===== src/rtl/vga_timing_pkg.sv =====
// Shared VGA timing constants: standard mode numbers, sync polarity levels and
// helpers that derive frame totals and counter widths from the porch parameters.
package vga_timing_pkg;

    localparam logic SYNC_ACTIVE_LOW  = 1'b0;
    localparam logic SYNC_ACTIVE_HIGH = 1'b1;

    // 640x480@60, 25.175 MHz pixel rate, negative syncs
    localparam int VGA640_H_ACTIVE = 640;
    localparam int VGA640_H_FP     = 16;
    localparam int VGA640_H_SYNC   = 96;
    localparam int VGA640_H_BP     = 48;
    localparam int VGA640_V_ACTIVE = 480;
    localparam int VGA640_V_FP     = 10;
    localparam int VGA640_V_SYNC   = 2;
    localparam int VGA640_V_BP     = 33;

    // 800x600@60, 40 MHz pixel rate, positive syncs
    localparam int SVGA800_H_ACTIVE = 800;
    localparam int SVGA800_H_FP     = 40;
    localparam int SVGA800_H_SYNC   = 128;
    localparam int SVGA800_H_BP     = 88;
    localparam int SVGA800_V_ACTIVE = 600;
    localparam int SVGA800_V_FP     = 1;
    localparam int SVGA800_V_SYNC   = 4;
    localparam int SVGA800_V_BP     = 23;

    function automatic int calc_total(input int active, input int fp, input int sync, input int bp);
        return active + fp + sync + bp;
    endfunction

    function automatic int calc_width(input int total);
        return (total > 1) ? $clog2(total) : 1;
    endfunction

endpackage


===== src/rtl/vga_timing_ctrl_pix_tick_gen.sv =====
// Pixel-rate enable generator: a registered one-clk pulse every CLK_DIV system
// clocks, replacing a derived pixel clock. Held cleared while en is low.
module pix_tick_gen
    import vga_timing_pkg::*;
#(
    parameter int CLK_DIV = 2
) (
    input  logic clk,
    input  logic rst,
    input  logic en,
    output logic pix_tick
);

    localparam int            CW   = calc_width(CLK_DIV);
    localparam logic [CW-1:0] LAST = CW'(CLK_DIV - 1);

    logic [CW-1:0] count;
    logic [CW-1:0] count_nxt;

    always_comb begin
        count_nxt = count + 1'b1;
        if (count == LAST) begin
            count_nxt = '0;
        end
    end

    // Tick is registered from the next count, so it is high for the whole clk
    // in which count sits at its last value.
    always_ff @(posedge clk or posedge rst) begin
        if (rst) begin
            count    <= '0;
            pix_tick <= 1'b0;
        end else if (!en) begin
            count    <= '0;
            pix_tick <= 1'b0;
        end else begin
            count    <= count_nxt;
            pix_tick <= (count_nxt == LAST);
        end
    end

endmodule


===== src/rtl/vga_timing_ctrl.sv =====
// VGA raster sequencer: h/v counters advanced by the pixel tick, with syncs,
// active window, coordinates and line/frame strobes registered from next counts.
module vga_timing_ctrl
    import vga_timing_pkg::*;
#(
    parameter int   CLK_DIV  = 2,
    parameter int   H_ACTIVE = VGA640_H_ACTIVE,
    parameter int   H_FP     = VGA640_H_FP,
    parameter int   H_SYNC   = VGA640_H_SYNC,
    parameter int   H_BP     = VGA640_H_BP,
    parameter int   V_ACTIVE = VGA640_V_ACTIVE,
    parameter int   V_FP     = VGA640_V_FP,
    parameter int   V_SYNC   = VGA640_V_SYNC,
    parameter int   V_BP     = VGA640_V_BP,
    parameter logic SYNC_POL = SYNC_ACTIVE_LOW,
    localparam int  H_TOTAL  = calc_total(H_ACTIVE, H_FP, H_SYNC, H_BP),
    localparam int  V_TOTAL  = calc_total(V_ACTIVE, V_FP, V_SYNC, V_BP),
    localparam int  HW       = calc_width(H_TOTAL),
    localparam int  VW       = calc_width(V_TOTAL)
) (
    input  logic          clk,
    input  logic          rst,
    input  logic          en,
    output logic          pix_tick,
    output logic          hsync,
    output logic          vsync,
    output logic          video_on,
    output logic [HW-1:0] x,
    output logic [VW-1:0] y,
    output logic          line_start,
    output logic          frame_start
);

    if (CLK_DIV < 1 || H_ACTIVE < 1 || H_FP < 1 || H_SYNC < 1 || H_BP < 1 ||
        V_ACTIVE < 1 || V_FP < 1 || V_SYNC < 1 || V_BP < 1) begin : g_bad_params
        $error("vga_timing_ctrl: all timing parameters must be greater than zero");
    end

    localparam logic [HW-1:0] H_LAST     = HW'(H_TOTAL - 1);
    localparam logic [HW-1:0] H_VIS_END  = HW'(H_ACTIVE);
    localparam logic [HW-1:0] H_SYNC_BEG = HW'(H_ACTIVE + H_FP);
    localparam logic [HW-1:0] H_SYNC_END = HW'(H_ACTIVE + H_FP + H_SYNC - 1);
    localparam logic [VW-1:0] V_LAST     = VW'(V_TOTAL - 1);
    localparam logic [VW-1:0] V_VIS_END  = VW'(V_ACTIVE);
    localparam logic [VW-1:0] V_SYNC_BEG = VW'(V_ACTIVE + V_FP);
    localparam logic [VW-1:0] V_SYNC_END = VW'(V_ACTIVE + V_FP + V_SYNC - 1);

    logic [HW-1:0] h_cnt;
    logic [HW-1:0] h_nxt;
    logic [VW-1:0] v_cnt;
    logic [VW-1:0] v_nxt;
    logic          h_wrap;
    logic          v_wrap;
    logic          h_vis;
    logic          v_vis;
    logic          hs_act;
    logic          vs_act;

    pix_tick_gen #(
        .CLK_DIV (CLK_DIV)
    ) u_tick (
        .clk      (clk),
        .rst      (rst),
        .en       (en),
        .pix_tick (pix_tick)
    );

    // Decoding from the next counts lets every output land on the same edge
    // as the counters, so downstream sees no lag against the raster position.
    always_comb begin
        h_wrap = pix_tick && (h_cnt == H_LAST);
        v_wrap = h_wrap && (v_cnt == V_LAST);
        h_nxt  = h_cnt;
        v_nxt  = v_cnt;
        if (pix_tick) begin
            h_nxt = h_wrap ? '0 : h_cnt + 1'b1;
        end
        if (h_wrap) begin
            v_nxt = v_wrap ? '0 : v_cnt + 1'b1;
        end
        h_vis  = (h_nxt < H_VIS_END);
        v_vis  = (v_nxt < V_VIS_END);
        hs_act = (h_nxt >= H_SYNC_BEG) && (h_nxt <= H_SYNC_END);
        vs_act = (v_nxt >= V_SYNC_BEG) && (v_nxt <= V_SYNC_END);
    end

    // Counters park at the last position of the frame, so the first tick after
    // reset or enable wraps straight into a clean (0,0) with a frame strobe.
    always_ff @(posedge clk or posedge rst) begin
        if (rst) begin
            h_cnt       <= H_LAST;
            v_cnt       <= V_LAST;
            hsync       <= ~SYNC_POL;
            vsync       <= ~SYNC_POL;
            video_on    <= 1'b0;
            x           <= '0;
            y           <= '0;
            line_start  <= 1'b0;
            frame_start <= 1'b0;
        end else if (!en) begin
            h_cnt       <= H_LAST;
            v_cnt       <= V_LAST;
            hsync       <= ~SYNC_POL;
            vsync       <= ~SYNC_POL;
            video_on    <= 1'b0;
            x           <= '0;
            y           <= '0;
            line_start  <= 1'b0;
            frame_start <= 1'b0;
        end else begin
            h_cnt       <= h_nxt;
            v_cnt       <= v_nxt;
            hsync       <= hs_act ? SYNC_POL : ~SYNC_POL;
            vsync       <= vs_act ? SYNC_POL : ~SYNC_POL;
            video_on    <= h_vis && v_vis;
            x           <= (h_vis && v_vis) ? h_nxt : '0;
            y           <= (h_vis && v_vis) ? v_nxt : '0;
            line_start  <= h_wrap;
            frame_start <= v_wrap;
        end
    end

endmodule


===== config.mk =====
export PLATFORM = ihp-sg13g2
export DESIGN_NAME = vga_timing_ctrl
export DESIGN_NICKNAME = d
export VERILOG_FILES = /design/src/rtl/vga_timing_pkg.sv /design/src/rtl/vga_timing_ctrl_pix_tick_gen.sv /design/src/rtl/vga_timing_ctrl.sv
export SDC_FILE = /design/constraint.sdc
export NUM_CORES = 1
export LEC_CHECK = 0
export ABC_AREA = 1
export BUFFER_PORTS_ARGS = -buffer_cell sg13g2_buf_4
export CAP_MARGIN = 15
export CORE_UTILIZATION = 30
export CTS_BUF_LIST = sg13g2_buf_16
export DETAILED_ROUTE_END_ITERATION = 12
export PLACE_DENSITY = 0.53
export SLEW_MARGIN = 20
export SYNTH_ARGS = -nofsm -noshare
export SYNTH_HDL_FRONTEND = slang
export SYNTH_SLANG_ARGS = --single-unit

===== constraint.sdc =====
create_clock -name clk -period 4.08 [get_ports clk]
set_input_delay 0.204 -clock clk [delete_from_list [all_inputs] [get_ports clk]]
set_output_delay 0.204 -clock clk [all_outputs]
set_load 0.02 [all_outputs]

======== Word level (Yosys, flattened, before mapping) ========
Index checks and enable logic that the tools add are counted.
word-level totals
  register bits ........................... 46
  output and inout port bits .............. 26
  logic and storage cells ................. 45
cells by class
  muxes and demuxes ....................... 19
  add/subtract/negate cells ............... 3
  reductions and logical operators ........ 5
  $lt $le $gt $ge ......................... 6
  equal/unequal tests ..................... 2
operators by type and width
  kind                                                                                  count
  10-bit two-way mux                                                                    10
  10-bit by 1-bit adder with 10-bit output, second input constant                       2
  10-bit equality test, second input constant                                           2
  10-bit greater-or-equal comparator, second input constant                             1
  10-bit by 9-bit greater-or-equal comparator with 1-bit output, second input constant  1
  10-bit less-or-equal comparator, second input constant                                1
  10-bit by 9-bit less-or-equal comparator with 1-bit output, second input constant     1
  10-bit < comparator, second input constant                                            1
  10-bit by 9-bit < comparator with 1-bit output, second input constant                 1
  1-bit two-way mux                                                                     9
  1-bit logical AND                                                                     5
  1-bit adder, second input constant                                                    1

======== Depth between registers and ports, before layout ========
Gate-level depths: netlist of run 1.
  depth after elaboration ................. 9
  gate-level depth with buffers ........... 16
  mapped depth without buffers ............ 15

======== Hierarchy ========
A second synthesis of run 1 with hierarchy kept.
second synthesis, totals
  cell total of the unflattened synthesis .. 198
  area total of the unflattened synthesis .. 3583.4 sq um
modules (own cells, without submodules)
  module           area each (sq um)  cells an instance  instances  seq. area each (sq um)
  vga_timing_ctrl  3510.9             194                1          2155.5
  pix_tick_gen     72.6               4                  1          49.0

======== Worst setup path before layout of run 1 ========
Ideal clock, no wire load.
  path type ............................... reg2reg
  start point ............................. register, netlist name u_tick.count
  end point ............................... register x[2]
  stages on the path, launching flop included .. 16
  path slack .............................. 2.298 ns
  data required time ...................... 3.961 ns
  setup time .............................. 0.119 ns
  arrival time ............................ 1.663 ns
  period minus slack after synthesis ...... 1.782 ns
  cell sequence ........................... dfrbpq_1 -> inv_4 -> nor3_2 -> nand3_1 -> nor3_2 -> nand4_1 -> nor3_2 -> inv_1 -> nand2_1 -> inv_1 -> nand2_2 -> nand2_1 -> nor2_2 -> nand3_1 -> buf_4 -> nor2b_2
RTL lines
  what                  RTL line                text
  end signal, assigned  vga_timing_ctrl.sv:116  x <= (h_vis && v_vis) ? h_nxt : '0;
  end, declared         vga_timing_ctrl.sv:28   output logic [HW-1:0] x,

==> impl_metrics.toml, run 1 <==
[placement]
finalWeightedCongestion = 0.464
postPlaceCellArea_mm2 = 0.00398
placed_cells_incl_taps = 228
hpwlAfterDp_um = 4360
placement.io_buffers = 27

[power]
worst_ir_drop_vdd_mv = 3.00
power-per-cell-area_mw_per_mm2 = 268
power.static_leakage_nw = 472

[finish]
antenna_cells = 0
fraction_of_final_layout_cells_sized_beyond_drive_strength_1 = 0.271
fillerInstances = 713
sequential_cell_area_mm2 = 0.00220
layoutNonFillerInstCount = 240
finish.net_count = 242
flow.area_growth_from_synthesis_pct = 23.0
layout_cell_area_excl_fill_mm2 = 0.00440
area_of_combinational_cells_with_multiple_inputs_mm2 = 0.00114

[yosys]
postSynthAreaPerCell_um2 = 18.2
ys_ff_latch = 45
synth.yosys.seq_area_share = 0.616
yosysWarningCount = 1
synth_fp_nets = 200
netlist_area_mm2 = 0.00358
synthesis.instances = 197
yosys.cell_types.count = 28

[die]
num_tap_cells = 0
fp.coreArea_mm2 = 0.0115
die_height_um = 144
die_width_um = 144
placement_rows = 28
ios = 29
design.die.area_mm2 = 0.0208
initial_core_util = 0.312

[cts]
cts_root_buffer = "sg13g2_buf_16"
cts_setup_buffers = 0
cts.htree.levels = 3
clockBufferDepth = 2
holdBufCountCts = 0
tritoncts_num_sinks = 45
cts_resized = 0
clk_transition_reported_paths_ps = 20
clk_latency_ps = 160
cts_tree = "built"
number_of_buffers_created_by_cts = 9

[global_route]
grt_antenna_before_repair = 0
grt_start_max_net_pins = 9
grt_use_total = 0.0413
grt_first_pass_wirelength_um = 9320
first_global_vias = 1465
global_route.overflow_total = 0

[setup_path]
timing.critical_path.fanout_max = 8
r2r-start = "u_tick.count"
r2r_setup_slack_ps = 1690
timing.setup.critical_path_class = "flop to flop"
timing.critical_path.from_type = "flop"
cp.arrival_ps = 2410
r2r_path_end = "x[3]"
capturing_element_type_of_the_critical_path = "flop"
ff2ff_path_depth = 12
worst_ep_required_time_ps = 4100

[route]
maxUsedRoutingLayer = "Metal4"
firstDrtPassIters = 4
drc = 0
antenna_left = 0
routedWlPerCell_um = 23.3
dr.first_iter.drc_count = 64
vias = 1309
route.final.wire_length_um = 5600
metal3WireLength_um = 2490
routed-wl-metal4_um = 36
wl_metal2_um = 3070
vias_per_cell = 5.45

[sta]
final.setup_skew_ps = 1.21
final-hold-violation-count = 0
period_minus_slack_ps = 2390
timing_worst_slew_pin_value_ps = 540
setup-violations-final = 0
grt_setup_unrepaired = "no"
timing.setup.tns_ps = 0
max-slew-margin-rel = 0.785
final-max-slew-violation-count = 0
fin_crit_sh = 0.586
achievable-frequency_mhz = 418
fanout_violations = 0

[worst_hold_path]
end_point_of_the_most_critical_hold_path = "x[1]"
type_of_the_tightest_min_delay_check = "primary input to flop"
hold-path-cell-count = 3
min_from = "en"

[outcome]
outcome = "finished, final reports clean"

[run]
cap_viol_max_count = 0
==> worst max-delay path, stage by stage (launching register included) <==
cell             delay [ps]
sg13g2_dfrbpq_1         230
sg13g2_inv_4             40
sg13g2_nor3_2           130
sg13g2_nand3_1          220
sg13g2_nor3_2           190
sg13g2_nand4_1          340
sg13g2_nor3_2           170
sg13g2_nand4_1          140
sg13g2_nand2_1           70
sg13g2_nand2_2           70
sg13g2_nand2_2           50
sg13g2_nand3_1          450
sg13g2_nor2b_2          130
==> logic make-up after synthesis <==
| kind of cell | count (synthesis) | synth area share |
|---|---|---|
| AOI/OAI and AO/OA | 12 | 0.0304 |
| xor gates and xnor gates | 6 | 0.0243 |
| buffers and inverters | 35 | 0.0644 |
| DFF | 45 | 0.616 |
| other | 1 | 0.00203 |
| and+or+nand+nor | 98 | 0.263 |
==> report_power, final <==
part / total [mW] / switching, mW / internal, mW
clock: 0.456 / 0.134 / 0.322
combinational: 0.0899 / 0.0511 / 0.0387
sequential: 0.633 / 0.00779 / 0.625
==> metrics by stage <==
stage / util / setup WS, ps / total power, mW / hold slack [ps]
after floorplan: - / 2300 / 0.704 / 282
after global placement: 0.346 / 1700 / 0.729 / 309
after detailed placement: 0.346 / 1680 / 0.729 / 313
after CTS: 0.383 / 1690 / 1.19 / 235
after global routing: 0.383 / 1420 / 1.22 / 235
final: 0.383 / 1690 / 1.18 / 242
==> layout make-up <==
type / instances / share of cell area
sequential: 45 / 0.501
multi-input combinational: 116 / 0.258
timing repair buffer: 36 / 0.104
clock buffer: 9 / 0.0928
inverter: 30 / 0.0388
clock inverter: 3 / 0.00371
tie: 1 / 0.00165
==> layer usage <==
layer	global-route usage	vias to the layer above
Metal1	-	736
Metal2	0.105	565
Metal3	0.0648	8
Metal4	0	0
Metal5	0	-
==> worst max path at each step <==
stage	slack, ps	from	cells after the start	endpoint
2_1_floorplan	2300	u_tick.count	15	x[2]
3_3_place_gp	1700	u_tick.count	12	x[2]
3_5_place_dp	1680	u_tick.count	12	x[3]
4_1_cts	1690	u_tick.count	12	x[3]
5_1_grt	1420	u_tick.count	14	x[3]
6_report	1690	u_tick.count	12	x[3]
==> synthesized netlist by cell type <==
cell type,n,area share
sg13g2_nand3_1,8,0.020
sg13g2_nor3_2,3,0.014
sg13g2_nand2_2,4,0.012
sg13g2_inv_1,28,0.043
sg13g2_nor2b_2,15,0.053
sg13g2_buf_1,3,0.0061
sg13g2_and3_1,2,0.0071
sg13g2_nand4_1,3,0.0091
sg13g2_inv_4,1,0.0030
sg13g2_a21oi_1,9,0.023
sg13g2_nor2_2,4,0.012
sg13g2_xnor2_1,5,0.020
sg13g2_nor2_1,25,0.051
sg13g2_and2_1,3,0.0076
sg13g2_nand3b_1,1,0.0035
sg13g2_nor4_1,2,0.0061
sg13g2_buf_8,1,0.0066
sg13g2_tielo,1,0.0020
sg13g2_nor3_1,6,0.015
sg13g2_xor2_1,1,0.0041
sg13g2_buf_4,1,0.0041
sg13g2_dfrbpq_1,45,0.62
sg13g2_nand2b_1,2,0.0051
sg13g2_inv_2,1,0.0020
sg13g2_nand2_1,15,0.030
sg13g2_nor2b_1,4,0.010
sg13g2_o21ai_1,3,0.0076
sg13g2_nor4_2,1,0.0061
==> cells in the final DEF (no fill, tap or decap) <==
cell type        netlist  routed
sg13g2_nor2_2          4       4
sg13g2_nor2b_2        15      15
sg13g2_and2_1          3       3
sg13g2_nand3b_1        1       1
sg13g2_nor4_1          2       2
sg13g2_inv_2           1       1
sg13g2_inv_4           1       1
sg13g2_nor3_2          3       3
sg13g2_nand4_1         3       3
sg13g2_o21ai_1         3       3
sg13g2_buf_1           3       9
sg13g2_tielo           1       1
sg13g2_nor2b_1         4       4
sg13g2_a21oi_1         9       9
sg13g2_buf_16          0       9
sg13g2_nand2_2         4       4
sg13g2_dfrbpq_1       45      45
sg13g2_xnor2_1         5       5
sg13g2_nor4_2          1       1
sg13g2_and3_1          2       2
sg13g2_nor2_1         25      25
sg13g2_nand2b_1        2       2
sg13g2_xor2_1          1       1
sg13g2_nand3_1         8       8
sg13g2_nand2_1        15      15
sg13g2_inv_1          28      31
sg13g2_nor3_1          6       6
sg13g2_buf_4           1      27
==> sequential cells by signal (all words and copies together) (netlist names) <==
name          count
frame_start       1
x                10
video_on          1
y                 9
line_start        1
h_cnt            10
vsync             1
u_tick.count      1
hsync             1
v_cnt            10
Note: power is estimated with default switching activity, not from simulation.
==> inputs of run 2 (changes only) <==
- clock period: 4.08 -> 2.5 ns (I/O delays scaled with it)
==> impl_metrics.toml, run 2 (synthesis gave the netlist of run 1 again) <==
[outcome]
outcome = "finished, final reports clean"

[run]
cap_viol_max_count = 0

[die]
design.die.area_mm2 = 0.0208
fp.coreArea_mm2 = 0.0115
die_height_um = 144
ios = 29
initial_core_util = 0.312
die_width_um = 144
num_tap_cells = 0
placement_rows = 28

[global_route]
global_route.overflow_total = 0
grt_first_pass_wirelength_um = 9240
grt_start_max_net_pins = 9
grt_antenna_before_repair = 0
grt_use_total = 0.0410
first_global_vias = 1431

[power]
power.static_leakage_nw = 470
totalPowerFinal_mw = 1.93
worst_ir_drop_vdd_mv = 4.88
power-per-cell-area_mw_per_mm2 = 437

[route]
antenna_left = 0
route.final.wire_length_um = 5800
routedWlPerCell_um = 24.0
dr.first_iter.drc_count = 55
firstDrtPassIters = 4
drc = 0
vias_per_cell = 5.59
vias = 1353

[cts]
cts_resized = 0
tritoncts_num_sinks = 45
holdBufCountCts = 0
clk_transition_reported_paths_ps = 20
cts_tree = "built"
clk_latency_ps = 160
clockBufferDepth = 2
cts.htree.levels = 3
cts_root_buffer = "sg13g2_buf_16"
number_of_buffers_created_by_cts = 9
cts_setup_buffers = 0

[finish]
area_of_combinational_cells_with_multiple_inputs_mm2 = 0.00114
flow.area_growth_from_synthesis_pct = 23.4
antenna_cells = 0
most_frequent_standard_cell_in_the_layout_excluding_fill_and_tap_cells = "sg13g2_dfrbpq_1"
finish.net_count = 244
highest_count_cells_in_the_layout_ignoring_fill_and_taps = "sg13g2_dfrbpq_1 (45), sg13g2_inv_1 (31), sg13g2_buf_4 (27)"
largest_registers = "h_cnt (10), v_cnt (10), x (10)"
fraction_of_final_layout_cells_sized_beyond_drive_strength_1 = 0.273
layout_cell_area_excl_fill_mm2 = 0.00442
sequential_cell_area_mm2 = 0.00220
fillerInstances = 712

[sta]
max-slew-margin-rel = 0.818
final-hold-violation-count = 0
final-max-slew-violation-count = 0
final.hold.worst_slack_ps = 165
postLayoutSetupSlackWorst_ps = 266
grt_setup_unrepaired = "no"
setup-violations-final = 0
achievable-frequency_mhz = 448
timing_worst_slew_pin_value_ps = 456
fanout_violations = 0
timing.setup.tns_ps = 0
fin_crit_sh = 0.894
final.setup_skew_ps = 1.89
period_minus_slack_ps = 2230

[setup_path]
timing.critical_path.from_type = "flop"
worst_ep_required_time_ps = 2520
r2r_setup_slack_ps = 270
timing.critical_path.fanout_max = 8
cp.arrival_ps = 2260
timing.setup.critical_path_class = "flop to flop"
capturing_element_type_of_the_critical_path = "flop"

[placement]
postPlaceCellArea_mm2 = 0.00399
hpwlAfterDp_um = 4450
placement.io_buffers = 27
finalWeightedCongestion = 0.465
placement.setup.worst_slack_ps = 276

[worst_hold_path]
type_of_the_tightest_min_delay_check = "primary input to flop"
## run 2: area by class of cell
cell class | count | area share
sequential | 45 | 0.499
inverter | 30 | 0.0386
tie | 1 | 0.00164
clock buffer | 9 | 0.0924
timing repair buffer | 38 | 0.107
multi-input combinational | 116 | 0.257
clock inverter | 3 | 0.00370
## run 2: metrics by stage
step | utilization | instances
after floorplan | - | 197
after global placement | 0.348 | 230
after detailed placement | 0.348 | 230
after CTS | 0.385 | 242
after global routing | 0.385 | 242
final | 0.385 | 242
## run 2: final timing paths
check / startpoint / end / cells past startpoint
max: u_tick.count / x[3] / 13
min: en / v_cnt[7] / 2
max reg2reg: u_tick.count / x[3] / 13
min reg2reg: v_cnt[0] / v_cnt[0] / 2
max in group asynchronous: rst / video_on / 5
min in group asynchronous: rst / y[8] / 2
## run 2: critical path: stages, from the launching register on
cell and delay, ps:
sg13g2_dfrbpq_1 230, sg13g2_inv_4 40, sg13g2_nor3_2 130, sg13g2_nand3_1 120
sg13g2_buf_1 120, sg13g2_nor3_2 120, sg13g2_nand4_1 320, sg13g2_nor3_2 170
sg13g2_nand4_1 160, sg13g2_nand2_1 80, sg13g2_nand2_2 70, sg13g2_nand2_2 50
sg13g2_nand3_1 390, sg13g2_nor2b_2 100
## run 2: power breakdown
part	internal [mW]	switching, mW
registers	1.02	0.0129
clock network	0.526	0.220
logic	0.0641	0.0850
## run 2: layer usage
| metal | global-route usage | up-vias | wire length [um] |
|---|---|---|---|
| Metal4 | 0 | 0 | 53 |
| Metal3 | 0.0653 | 11 | 2530 |
| Metal5 | 0 | - | 0 |
| Metal2 | 0.103 | 601 | 3220 |
| Metal1 | - | 741 | - |
==> inputs of run 3 (changes only) <==
- clock period: 2.5 -> 2.6 ns (I/O delays scaled with it)
==> impl_metrics.toml, run 3 (synthesis gave the netlist of run 1 again) <==
[power]
power-per-cell-area_mw_per_mm2 = 417
worst_ir_drop_vdd_mv = 2.24
totalPowerFinal_mw = 1.85
power.static_leakage_nw = 467

[placement]
finalWeightedCongestion = 0.466
hpwlAfterDp_um = 4330
postPlaceCellArea_mm2 = 0.00398
placement.io_buffers = 27

[die]
die_width_um = 144
placement_rows = 28
design.die.area_mm2 = 0.0208
ios = 29
fp.coreArea_mm2 = 0.0115
num_tap_cells = 0
die_height_um = 144
initial_core_util = 0.312

[setup_path]
capturing_element_type_of_the_critical_path = "flop"
r2r_setup_slack_ps = 410
ff2ff_path_depth = 13
r2r_path_end = "y[5]"
worst_ep_required_time_ps = 2640
cp.arrival_ps = 2230
timing.critical_path.fanout_max = 7
timing.setup.critical_path_class = "flop to flop"
r2r-start = "u_tick.count"
timing.critical_path.from_type = "flop"

[cts]
clockBufferDepth = 2
clk_transition_reported_paths_ps = 20
number_of_buffers_created_by_cts = 9
holdBufCountCts = 0
cts_tree = "built"
tritoncts_num_sinks = 45
clk_latency_ps = 160
cts.htree.levels = 3
cts_root_buffer = "sg13g2_buf_16"

[route]
antenna_left = 0
routedWlPerCell_um = 23.2
firstDrtPassIters = 4
dr.first_iter.drc_count = 54
vias = 1354
vias_per_cell = 5.57
drc = 0
route.final.wire_length_um = 5640

[worst_hold_path]
type_of_the_tightest_min_delay_check = "primary input to flop"
end_point_of_the_most_critical_hold_path = "v_cnt[7]"
min_from = "en"
hold-path-cell-count = 2

[sta]
fin_crit_sh = 0.841
fanout_violations = 0
period_minus_slack_ps = 2190
final-hold-violation-count = 0
achievable-frequency_mhz = 457
grt_setup_unrepaired = "no"
timing.setup.tns_ps = 0
timing_worst_slew_pin_value_ps = 352
final.setup_skew_ps = 3.17
max-slew-margin-rel = 0.860
final-max-slew-violation-count = 0
setup-violations-final = 0

[global_route]
grt_use_total = 0.0409
grt_start_max_net_pins = 9
first_global_vias = 1459
global_route.overflow_total = 0
grt_antenna_before_repair = 0
grt_first_pass_wirelength_um = 9190

[finish]
largest_registers = "h_cnt (10), v_cnt (10), x (10)"
fraction_of_final_layout_cells_sized_beyond_drive_strength_1 = 0.276
fillerInstances = 728
flow.area_growth_from_synthesis_pct = 23.8
antenna_cells = 0
most_frequent_standard_cell_in_the_layout_excluding_fill_and_tap_cells = "sg13g2_dfrbpq_1"
highest_count_cells_in_the_layout_ignoring_fill_and_taps = "sg13g2_dfrbpq_1 (45), sg13g2_inv_1 (31), sg13g2_buf_4 (28)"
area_of_combinational_cells_with_multiple_inputs_mm2 = 0.00114
postLayoutCoreUtil = 0.386
layout_cell_area_excl_fill_mm2 = 0.00443
finish.net_count = 245
sequential_cell_area_mm2 = 0.00220

[run]
cap_viol_max_count = 0

[outcome]
outcome = "finished, final reports clean"
## run 3: cell count changes in the layout (fill, tap and decap cells not counted), sizes merged
cell / change
buf: +1
## run 3: worst max path at each step
stage | start | endpoint | slack, ps
after floorplan | u_tick.count | x[2] | 820
after global placement | u_tick.count | x[2] | 270
after detailed placement | u_tick.count | x[3] | 230
after CTS | u_tick.count | x[3] | 240
after global routing | u_tick.count | y[5] | 120
final | u_tick.count | y[5] | 410
## run 3: area by class of cell
cell class	count	share of cell area
multi-input cells	116	0.256
clock buffers	9	0.0921
clock inverters	3	0.00369
repair buffers	39	0.110
tie cells	1	0.00164
flip-flops and latches	45	0.498
inverters	30	0.0385
## run 3: worst max-delay path: stages, from the launching register on
cell,delay [ps]
sg13g2_dfrbpq_1,220
sg13g2_inv_4,40
sg13g2_nor3_2,120
sg13g2_nand3_1,220
sg13g2_nor3_2,170
sg13g2_nand4_1,350
sg13g2_nor3_2,180
sg13g2_nand4_1,160
sg13g2_nand2_1,70
sg13g2_nand2_2,70
sg13g2_nand2_2,60
sg13g2_nand2_2,170
sg13g2_buf_2,170
sg13g2_nor2b_2,50
## run 3: what timing repair did
action	in CTS	in global routing
setup buffers	0	2
endpoints found under the setup margin	0	7
gates resized for setup	0	0
## run 3: metrics by stage
stage / hold slack, ps / std cells / worst slack, ps
2_1_floorplan: 230 / 197 / 818
3_3_place_gp: 308 / 229 / 271
3_5_place_dp: 305 / 229 / 225
4_1_cts: 161 / 241 / 239
5_1_grt: 167 / 243 / 120
6_report: 163 / 243 / 414
## run 3: report_power, final
part,switching [mW],internal (mW)
registers,0.0124,0.982
clock network,0.205,0.505
logic,0.0806,0.0620
total,0.298,1.55
## run 3: layer usage
metal   global-route usage  vias to the layer above  wire length, um
Metal5                   0                        -                0
Metal4                   0                        0               34
Metal3              0.0633                        9             2540
Metal2               0.106                      604             3060
Metal1                   -                      741                -
